--- src/rtl/seg_pkg.sv ---
// seg_pkg: shared state encoding, frame width and seven-segment glyph table
package seg_pkg;
  typedef enum logic [1:0] {IDLE, LOAD, SHIFT, DONE} seg_state_e;
  localparam int FRAME_W = 64;
  localparam logic [7:0] SEG_BLANK = 8'hFF;
  localparam logic [7:0] SEG_GLYPH [16] = '{
    8'hC0, 8'hF9, 8'hA4, 8'hB0, 8'h99, 8'h92, 8'h82, 8'hF8,
    8'h80, 8'h90, 8'h88, 8'h83, 8'hC6, 8'hA1, 8'h86, 8'h8E
  };
endpackage

--- src/rtl/seg_glyph_decode.sv ---
// seg_glyph_decode: nibble to active-low {dp,g..a} byte; SEG_HEX_DECODE_EN enables glyphs for 10-15
module seg_glyph_decode
  import seg_pkg::*;
(
  input  logic [3:0] nibble,
  input  logic       le,
  input  logic       dp,
  output logic [7:0] seg
);
  logic [6:0] glyph;
`ifdef SEG_HEX_DECODE_EN
  assign glyph = SEG_GLYPH[nibble][6:0];
`else
  assign glyph = nibble > 4'd9 ? SEG_BLANK[6:0] : SEG_GLYPH[nibble][6:0];
`endif
  assign seg = {~dp, le ? glyph : SEG_BLANK[6:0]};
endmodule

--- src/rtl/seg_frame_shifter.sv ---
// seg_frame_shifter: latches digits, decodes a 64-bit segment frame and shifts it MSB-first to the chain (SEG_HEX_DECODE_EN selects hex glyphs)
module seg_frame_shifter
  import seg_pkg::*;
#(
  parameter int CLK_DIV    = 2,
  parameter int NUM_DIGITS = 8
) (
  input  logic                    clk,
  input  logic                    rst_n,
  input  logic                    start,
  input  logic [4*NUM_DIGITS-1:0] digits,
  input  logic [NUM_DIGITS-1:0]   le,
  input  logic [NUM_DIGITS-1:0]   dp,
  output logic                    busy,
  output logic                    done,
  output logic                    seg_clk,
  output logic                    seg_dt,
  output logic                    seg_en,
  output logic                    seg_clr,
  output logic [FRAME_W-1:0]      seg_frame
);
  localparam int DW = $clog2(2 * CLK_DIV + 1);
  localparam logic [DW-1:0] P_HI  = DW'(CLK_DIV - 1);
  localparam logic [DW-1:0] P_END = DW'(2 * CLK_DIV - 1);
  seg_state_e state;
  logic [4*NUM_DIGITS-1:0] dig_q;
  logic [NUM_DIGITS-1:0] le_q, dp_q;
  logic [FRAME_W-1:0] dec;
  logic [5:0] bit_cnt;
  logic [DW-1:0] div_cnt;
  for (genvar i = 0; i < NUM_DIGITS; i++) begin : g_dec
    seg_glyph_decode u_dec (
      .nibble(dig_q[4*i+:4]),
      .le    (le_q[i]),
      .dp    (dp_q[i]),
      .seg   (dec[8*i+:8])
    );
  end
  // transfer sequencer: every output is registered; div_cnt/bit_cnt describe the current cycle
  always_ff @(posedge clk or negedge rst_n)
    if (!rst_n) begin
      state     <= IDLE;
      dig_q     <= '0;
      le_q      <= '0;
      dp_q      <= '0;
      bit_cnt   <= '0;
      div_cnt   <= '0;
      busy      <= 1'b0;
      done      <= 1'b0;
      seg_clk   <= 1'b0;
      seg_dt    <= 1'b0;
      seg_en    <= 1'b0;
      seg_clr   <= 1'b0;
      seg_frame <= '0;
    end else begin
      seg_clr <= 1'b1;
      done    <= 1'b0;
      case (state)
        IDLE: if (start) begin
          dig_q <= digits;
          le_q  <= le;
          dp_q  <= dp;
          busy  <= 1'b1;
          state <= LOAD;
        end
        LOAD: begin
          seg_frame <= dec;
          seg_dt    <= dec[FRAME_W-1];
          seg_clk   <= 1'b0;
          bit_cnt   <= 6'd63;
          div_cnt   <= '0;
          state     <= SHIFT;
        end
        SHIFT: if (div_cnt == P_END) begin
          div_cnt <= '0;
          seg_clk <= 1'b0;
          if (bit_cnt == 6'd0) begin
            busy   <= 1'b0;
            done   <= 1'b1;
            seg_en <= 1'b1;
            state  <= DONE;
          end else begin
            bit_cnt <= bit_cnt - 6'd1;
            seg_dt  <= seg_frame[bit_cnt-6'd1];
          end
        end else begin
          div_cnt <= div_cnt + 1'b1;
          if (div_cnt == P_HI) seg_clk <= 1'b1;
        end
        DONE: state <= IDLE;
        default: state <= IDLE;
      endcase
    end
endmodule

--- config.mk ---
export PLATFORM = asap7
export DESIGN_NAME = seg_frame_shifter
export DESIGN_NICKNAME = d
export VERILOG_FILES = /design/src/rtl/seg_pkg.sv /design/src/rtl/seg_glyph_decode.sv /design/src/rtl/seg_frame_shifter.sv
export SDC_FILE = /design/constraint.sdc
export NUM_CORES = 1
export LEC_CHECK = 0
export ABC_AREA = 1
export BUFFER_PORTS_ARGS = -buffer_cell BUFx2_ASAP7_75t_R
export CAP_MARGIN = 20
export CORE_MARGIN = 0.5
export CORE_UTILIZATION = 52
export CORNER = WC
export CTS_CLUSTER_DIAMETER = 50
export CTS_CLUSTER_SIZE = 20
export DETAILED_ROUTE_END_ITERATION = 12
export PLACE_DENSITY_LB_ADDON = 0.25
export SLEW_MARGIN = 20
export SYNTH_ARGS = -nofsm -noshare
export SYNTH_HDL_FRONTEND = slang
export SYNTH_SLANG_ARGS = --single-unit
--- constraint.sdc ---
# times in ps, capacitances in fF
create_clock -name clk -period 450 [get_ports clk]
set_input_delay 90 -clock clk [delete_from_list [all_inputs] [get_ports clk]]
set_output_delay 90 -clock clk [all_outputs]
set_load 5 [all_outputs]
# Word level (Yosys, flattened, before mapping)
# Memory sizes are Yosys's and may differ from the RTL's.
# Cells that the tools add are included.
# word_totals
regBits	129
elab_cells	132
romBits	1024
inputBits	51
mem_count	8
# classes
bitwise_logic	16
n_eq_ne	10
n_reduce_logical	10
magnitude_cmp	17
n_mux	56
add_sub_neg	2
# mem_list
name	depth	word_bits	read_ports	rd_ports_with_merged_regs	wr	line	rtl
(name not given)	16	8	1	0	0	seg_glyph_decode.sv:14	assign glyph = nibble > 4'd9 ? SEG_BLANK[6:0] : SEG_GLYPH[nibble][6:0];
(name not given)	16	8	1	0	0	seg_glyph_decode.sv:14	
(name not given)	16	8	1	0	0	seg_glyph_decode.sv:14	
(name not given)	16	8	1	0	0	seg_glyph_decode.sv:14	
(name not given)	16	8	1	0	0	seg_glyph_decode.sv:14	
(name not given)	16	8	1	0	0	seg_glyph_decode.sv:14	
2 more memories	--	--	--	--	--	--	
# ops
op	n
$mux 7	32
$ge 5x5->1 const B	8
$not 4->5	8
$gt 4x4->1 const B	8
$mux 6	2
$pmux 6 s2	1
$mux 1	11
$reduce_and 3->1	3
$ne 2x2->1 const B	4
$not 1->1	8
$pmux 2 s4	1
$lt 6x7->1 const B	1
$bmux 1 s6	1
$logic_not 6->1	1
$mux 2	3
$pmux 1 s2	3
$pmux 3 s2	1
$sub 6x1->6 const B	1
$eq 2x2->1 const B	2
$reduce_and 2->1	2
$reduce_and 4->1	1
$reduce_bool 2->1	2
$add 3x1->3 const B	1
$eq 3x1->1 const B	1
other kinds (5)	5

# Longest topological paths before layout
# Gate-level depths: netlist of run 1.
# logic_depth
depth_word	6
depth_mapped	11
mapped_depth_nobuf	10

# Hierarchy
# Synthesis of run 1 repeated with hierarchy kept, for this count alone.
# unflattened
cells_unflattened	928
area_unflattened_um2	118.579
# modules_own_cells
module	cells_each	area_each_um2	instances
seg_frame_shifter	698	95.732	1
seg_glyph_decode at g_dec[0].u_dec ...	29	2.931	6
seg_glyph_decode at g_dec[3].u_dec	28	2.639	1
seg_glyph_decode at g_dec[4].u_dec	28	2.624	1

# Worst setup path after synthesis of run 1
# Ideal clock, no wire load.
# synth_path
kind	register to register
startpoint	reg bit_cnt[1]
endpoint	reg seg_dt
synth_period_minus_slack_ps	441.1
path_stages_with_launch	11
path_slack_ps	8.9
setup_ps	36.3
n_path_buf	1
t_arrival_ps	404.8
cell_sequence	DFFASRHQNx1 > BUFx12f > NAND2x2 > XOR2x2 > INVx5 > NOR3x1 > OAI21x1 > NOR2x1 > OAI21x1 > OAI21x1 > NAND2x1
# synth_between
elab_chain_cells	6
word_cells_on_any_way	9
# synth_rtl
element	line	rtl
start: declaration	seg_frame_shifter.sv:29	logic [5:0] bit_cnt;
start signal: assignment	seg_frame_shifter.sv:83	bit_cnt <= bit_cnt - 6'd1;
$sub 6x1->6	seg_frame_shifter.sv:84	seg_dt <= seg_frame[bit_cnt-6'd1];
$bmux 1 s6	seg_frame_shifter.sv:84	
$mux 1 (implied by the code)	seg_frame_shifter.sv:84	
$mux 1	seg_frame_shifter.sv:77	if (bit_cnt == 6'd0) begin
$mux 1	seg_frame_shifter.sv:74	SHIFT: if (div_cnt == P_END) begin
$pmux 1 s2	seg_frame_shifter.sv:58	case (state)
end signal: assignment	seg_frame_shifter.sv:68	seg_dt <= dec[FRAME_W-1];
end signal: assignment	seg_frame_shifter.sv:84	
end: declaration	seg_frame_shifter.sv:17	output logic seg_dt,
# Several ways; a longest one is shown, not always the timed one. The select of a mux whose other input is x is not followed.
# A chain may end at the register's enable or synchronous reset.

# Final worst setup path of run 1
# layout_path
startpoint	reg bit_cnt[0]
endpoint	reg seg_dt
# The elaborated chain is that of the path after synthesis.

==> summary.txt, run 1 <==
Worst setup path
  • Critical path data required time: 539 ps
  • Startpoint types: flip-flop
  • Worst r2r path cells: 9
  • Critical path capture point type: flip-flop
  • Top cell by count, worst path: NAND2x2
  • CP Cell Sequence: BUFx6f, AND2x2, NAND2x2, NOR2x1, AO21x2, NAND2x2, OA21x2, OAI21x1, NAND2x1
  • CP Max Fanout: 8
  • Critical path class: flip-flop to flip-flop
  • Arr. time, crit path: 527 ps
  • Slowest stage delay, CP: 99 ps
  • Critical path's slowest cell: DFFASRHQNx1

Synthesis
  • FFs w/ async S/R, synth: 1.00
  • Synth warn: 1
  • Cell variety after synth: 33
  • Sequential share of the synthesized area: 0.483
  • Syn_area_per_cell: 0.143 um2
  • Ys flop type: DFFASRHQNx1
  • Mapped Area: 101 um2
  • Yosys reg bits: 129
  • Post-Synthesis Cells: 706

Global route
  • GR Overflow Total: 0
  • Gr usage total: 0.115
  • First-pass GRT wire length: 3320 um
  • Vias in the first global route: 7001
  • Largest net degree at the start of global routing: 56

Floorplan
  • Initial core utilization: 0.529
  • Die X: 14.9 um
  • Core Box Area: 191 um2
  • I/O pin count: 121
  • Die height: 14.9 um
  • Rows: 51
  • Die ar.: 223 um2

Clock network
  • Sink Count: 129
  • Clock root cell: BUFx4
  • Clock Tree Buf Depth: 2
  • # H-tree levels: 4
  • Clk slew on worst S/H paths: 22 ps
  • CTS tree: built
  • Num CTS Buffers: 17
  • Later-pin clock latency in the skew report: 127 ps

Timing
  • Worst-Margin Slew: 238 ps
  • Slew Viols, Final: 0
  • Endpoints failing setup: 0
  • Hold WS: 7.83 ps
  • Fin crit share: 0.973
  • Fmax: 2.28 GHz
  • Final hold violations: 0
  • Final min period: 438 ps
  • Max-slew headroom: 0.256
  • RSZ-0062 raised after global routing: no
  • Setup Skew: 11.8 ps

Status
  • Run status: complete, no violations

Finish
  • Layout Nets: 1085
  • Area Overhead vs Synth: 27.3%
  • ANT cells: 0
  • Most common cell after layout, fill and taps aside: BUFx2
  • Share of cells above drive strength 1: 0.316
  • Post-route cell area: 129 um2
  • Commonest cells after routing, fill and taps aside: BUFx2, TIEHIx1, DFFASRHQNx1, INVx1, AO21x1

Power
  • Leak pwr: 1240 nW
  • Worst VDD drop: 4210 uV
  • Pwr/cell area: 13700 nW/um2

Placement
  • Final GP Congestion: 0.575
  • Port buffer count: 120
  • Post-DP Area: 119 um2
  • HPWL Detailed: 1550 um

Drt
  • First drt pass iteration count: 4
  • Total Wirelength: 2070 um
  • Drt first-iter violations: 144
  • Total number of vias: 7553
  • Drt via density: 6.57
  • Post-route ant nets: 0
  • Residual DRC: 0
  • Wirelength per Cell: 1.80 um

Flow run
  • Max Cap Viol: 0

Min path
  • Hold Path Class: input port to async pin
what timing repair did:
| item | CTS | global route |
|---|---|---|
| hold buffers | 48 | 1 |
| hold endpoints to repair | 98 | 1 |
| setup buffers | 1 | 5 |
| endpoints found under the setup margin | 2 | 2 |
| pin swaps | 0 | 2 |
| gates resized for setup | 1 | 7 |
layer usage:
metal  wire length, um  vias up  global-route usage
M7                   0        -                   0
M6                   0        0                   0
M5                  54        0              0.0290
M4                 179       91              0.0281
M3                1070      484               0.237
M2                 771     4113               0.273
M1                   -     2865                   -
final cells by class:
type,instances,area (um2)
multi-input combinational,410,43.6
tap,102,2.97
inverter,134,6.07
clock buffer,23,4.51
timing repair buffer,212,16.2
tie,130,5.69
clock inverter,9,0.831
sequential,129,48.9
fill,1023,62.4
cells by family after synthesis:
family	after synthesis	share of synthesized area
AO/OA/AOI/OAI	246	0.277
XOR/XNOR	8	0.0127
buffers and inverters	166	0.0862
flip-flops	129	0.483
other	1	0.000432
AND/OR/NAND/NOR	156	0.141
critical path, delay by kind of cell, from the launching register on:
family | cells | cell delay (ps)
AOI/OAI and AO/OA | 3 | 111
buffers and inverters | 1 | 44
and+or+nand+nor | 5 | 146
DFF | 1 | 99
cells in the mapped netlist, drive strengths merged, types with 2 or more instances:
library cell	count	area, um2
NAND2	28	2.57
OAI21	26	3.03
AOI21	9	1.05
OAI22	26	3.79
INV	134	6.04
OR3	21	1.84
AND2	7	0.612
NOR3	5	0.802
OA22	33	4.81
AND3	5	0.437
AOI22	21	3.06
XOR2	3	0.481
DFFASRHQN	129	48.9
AO21	103	9.01
XNOR2	5	0.802
NOR2	88	7.76
OA21	12	1.22
OA211	13	1.52
AOI211	2	0.350
BUF	32	2.68
sequential cells by signal (all words and copies together) (netlist names):
name and cells:
seg_frame 64, dig_q 32, dp_q 8, le_q 8
bit_cnt 6, div_cnt 3, state 2, busy 1
done 1, seg_clk 1, seg_clr 1, seg_dt 1
seg_en 1
metrics by stage:
| stage | setup TNS [ps] | total power, mW | worst slack (ps) | utilization | instances |
|---|---|---|---|---|---|
| final | 0 | 1.76 | 12.1 | 0.674 | 1149 |
| after global routing | 0 | 1.82 | 0.995 | 0.674 | 1149 |
| after CTS | 0 | 1.75 | 0.623 | 0.670 | 1143 |
| after detailed placement | -0.0321 | 1.46 | -0.0321 | 0.623 | 1062 |
| after global placement | 0 | 1.46 | 8.33 | 0.623 | 1062 |
| after floorplan | 0 | 1.30 | 8.89 | - | 835 |
where the power goes:
group | internal, mW | switching, mW | total (mW)
sequential | 0.440 | 0.127 | 0.567
combinational | 0.401 | 0.507 | 0.910
clock | 0.170 | 0.113 | 0.283
worst paths after layout:
kind | start | end | slack (ps)
hold / removal | rst_n | seg_clr | 8
min in group clk | digits[16] | dig_q[16] | 19
max in group asynchronous | rst_n | seg_frame[23] | 288
setup / recovery | bit_cnt[0] | seg_dt | 12
setup reg to reg | bit_cnt[0] | seg_dt | 12
hold reg to reg | seg_en | seg_en | 82
Note: power is estimated with default switching activity, not from simulation.
==> inputs of run 2 (changes only) <==
Settings changed: ABC_AREA 1 to not set, CORE_UTILIZATION 52 to 53, RECOVER_POWER set to 25.
==> run 2 against run 1 <==
Effect of this change: the run now ends with setup timing unresolved; via count up 4.8%; largest power group unchanged; register-to-register slack got worse by 27 ps; area after synthesis rose by 3.4%; count of clock-buffer cells in the layout rose by 1; critical path depth down 2; clock skew shrank 3.3 ps; hold slack better by 6.1 ps; wire length rose by 0.48%; clock power is essentially flat.
==> summary.txt, run 2 <==
Status
  • Run status: finished with violations
  • Failing checks: setup timing

Timing
  • Final hold violations: 0
  • Fin crit share: 1.03
  • Setup ws final: -14.9 ps
  • Slew Viols, Final: 0
  • Final min period: 465 ps
  • Worst-Margin Slew: 292 ps
  • Hold WS: 14.0 ps
  • Final setup TNS: -14.9 ps
  • Endpoints failing setup: 1
  • Setup Skew: 8.49 ps
  • Max-slew headroom: 0.0877
  • RSZ-0062 raised after global routing: yes
  • Fmax: 2.15 GHz

Worst setup path
  • Critical path class: flip-flop to flip-flop
  • Critical path data required time: 560 ps
  • Arr. time, crit path: 575 ps
  • CP endpoint: seg_dt
  • Worst r2r path cells: 7
  • Critical path capture point type: flip-flop
  • R2R Path End: seg_dt
  • Crit. Startpoint: bit_cnt[1]
  • R2r setup slk: -15 ps
  • CP Max Fanout: 11
  • Worst R2R Start: bit_cnt[1]
  • Startpoint types: flip-flop

Finish
  • Post-route cell area: 132 um2
  • Share of cells above drive strength 1: 0.338
  • Layout filler cell count: 1078
  • Largest regs: seg_frame (64), dig_q (32)
  • Layout Nets: 1124
  • Most common cell after layout, fill and taps aside: BUFx2
  • Storage element area: 48.9 um2
  • Reg with most FFs: seg_frame
  • Footprint of the multi-input gates: 46.1 um2
  • Area Overhead vs Synth: 26.0%
  • ANT cells: 0
  • Commonest cells after routing, fill and taps aside: BUFx2, TIEHIx1, DFFASRHQNx1, INVx1, AO21x1
  • Max reg flops: 64

Synthesis
  • FFs w/ async S/R, synth: 1.00
  • Cell variety after synth: 33
  • Sequential share of the synthesized area: 0.468
  • Post-synth top cells: DFFASRHQNx1, INVx1, AO21x1
  • Mapped Area: 105 um2
  • Synth warn: 1
  • Top-count cell post-synth: DFFASRHQNx1
  • Area leader, netlist: DFFASRHQNx1
  • Post-synth top area share: 0.468
  • Synth area leaders: DFFASRHQNx1, AO21x1, INVx1, NOR2x1, NAND2x1
  • Ys flop type: DFFASRHQNx1
  • Syn_area_per_cell: 0.139 um2
  • Post-Synthesis Cells: 750
  • Yosys reg bits: 129

Floorplan
  • Die X: 15.0 um
  • Die height: 15.0 um
  • Core Box Area: 193 um2
  • Die ar.: 226 um2
  • Rows: 51
  • Initial core utilization: 0.543
  • I/O pin count: 121

Global route
  • Largest net degree at the start of global routing: 44
  • First-pass GRT wire length: 3410 um
  • Vias in the first global route: 7197
  • GR Overflow Total: 0
  • Gr usage total: 0.116

Power
  • Leak pwr: 1310 nW
  • Pwr/cell area: 12700 nW/um2
  • Worst VDD drop: 3830 uV
  • Tot Pwr: 1.67 mW

Drt
  • WL M3: 1040 um
  • First drt pass iteration count: 4
  • WL M2: 789 um
  • Total number of vias: 7912
  • Total Wirelength: 2080 um
  • Drt first-iter violations: 311
  • Residual DRC: 0
  • Routed wl M4: 190 um
  • Post-route ant nets: 0
  • Wirelength per Cell: 1.75 um
  • Drt via density: 6.67

Placement
  • Post-DP Area: 123 um2
  • Final GP Congestion: 0.582
  • HPWL Detailed: 1570 um
  • Port buffer count: 120

Clock network
  • Clock Tree Buf Depth: 2
  • Sink Count: 129
  • Clk slew on worst S/H paths: 22 ps
  • Num CTS Buffers: 17
  • # H-tree levels: 4
  • Later-pin clock latency in the skew report: 123 ps
  • Clock root cell: BUFx4
  • CTS tree: built

Min path
  • Hold Path Class: input port to flip-flop

Flow run
  • Max Cap Viol: 0
[run 2: changes by cell type after synthesis, moves of 15 or more]
cell     previous run  this run
NOR2x1             87        52
OA22x2             33         1
AND3x1              5        35
OAI22x1            26         0
AO21x1            103        78
NAND2x1            26        49
OA21x2             12        32
OR3x1              21        41
BUFx2              26        44
AO32x1              0        15
[run 2: through the flow]
step	std cells	utilization	setup slack, ps
global route	1186	0.684	-25.4
global placement	1102	0.636	-2.39
CTS	1184	0.684	-11.1
detailed placement	1102	0.636	-8.34
finish	1186	0.684	-14.9
floorplan	879	-	2.01
[run 2: report_power, final]
part / switching (mW) / internal [mW]
logic: 0.449 / 0.385
registers: 0.115 / 0.436
clock network: 0.105 / 0.175
total: 0.670 / 0.996
[run 2: final cells by class]
| cell class | count | share of cell area |
|---|---|---|
| well taps | 102 | 0.0226 |
| multi-input cells | 447 | 0.350 |
| flip-flops and latches | 129 | 0.371 |
| tie cells | 130 | 0.0432 |
| clock buffers | 24 | 0.0360 |
| inverters | 120 | 0.0403 |
| repair buffers | 228 | 0.133 |
| clock inverters | 6 | 0.00376 |
[run 2: metal layers]
layer / vias to the layer above / global-route usage / share of wire
M3: 472 / 0.230 / 0.50
M4: 90 / 0.0263 / 0.091
M7: - / 0 / 0
M1: 3009 / - / -
M5: 0 / 0.0309 / 0.030
M2: 4341 / 0.285 / 0.38
M6: 0 / 0 / 0
[run 2: worst max-delay path: stages, from the launching register on]
cell         delay (ps)
DFFASRHQNx1         103
BUFx6f               45
AND4x2               63
XNOR2x2              65
AO21x1               36
OR4x1                60
AO32x1               45
AO21x2               36
[run 2: cell families after synthesis]
kind of cell,count (synthesis),share of synthesized area
XOR/XNOR,21,0.0322
AND/OR/NAND/NOR,201,0.169
adder cells (fa/ha/maj),8,0.0100
other,1,0.000418
flip-flops,129,0.468
buffers and inverters,173,0.0912
AO/OA/AOI/OAI,217,0.229
[run 2: worst min-delay path by stage]
stage	from	end	cells past startpoint
finish	digits[8]	dig_q[8]	4
CTS	rst_n	seg_clr	2
global route	digits[8]	dig_q[8]	4
detailed placement	seg_frame[30]	seg_frame[30]	1
floorplan	rst_n	bit_cnt[0]	0
global placement	seg_frame[30]	seg_frame[30]	1
[run 2: what timing repair did]
item / 4_1_cts / 5_1_grt
gates resized for setup: 1 / 1
endpoints found under the setup margin: 3 / 4
setup buffers: 4 / 2
hold endpoints to repair: 87 / 0
pin swaps: 1 / 1
hold buffers: 48 / 0
cloned: 0 / 0
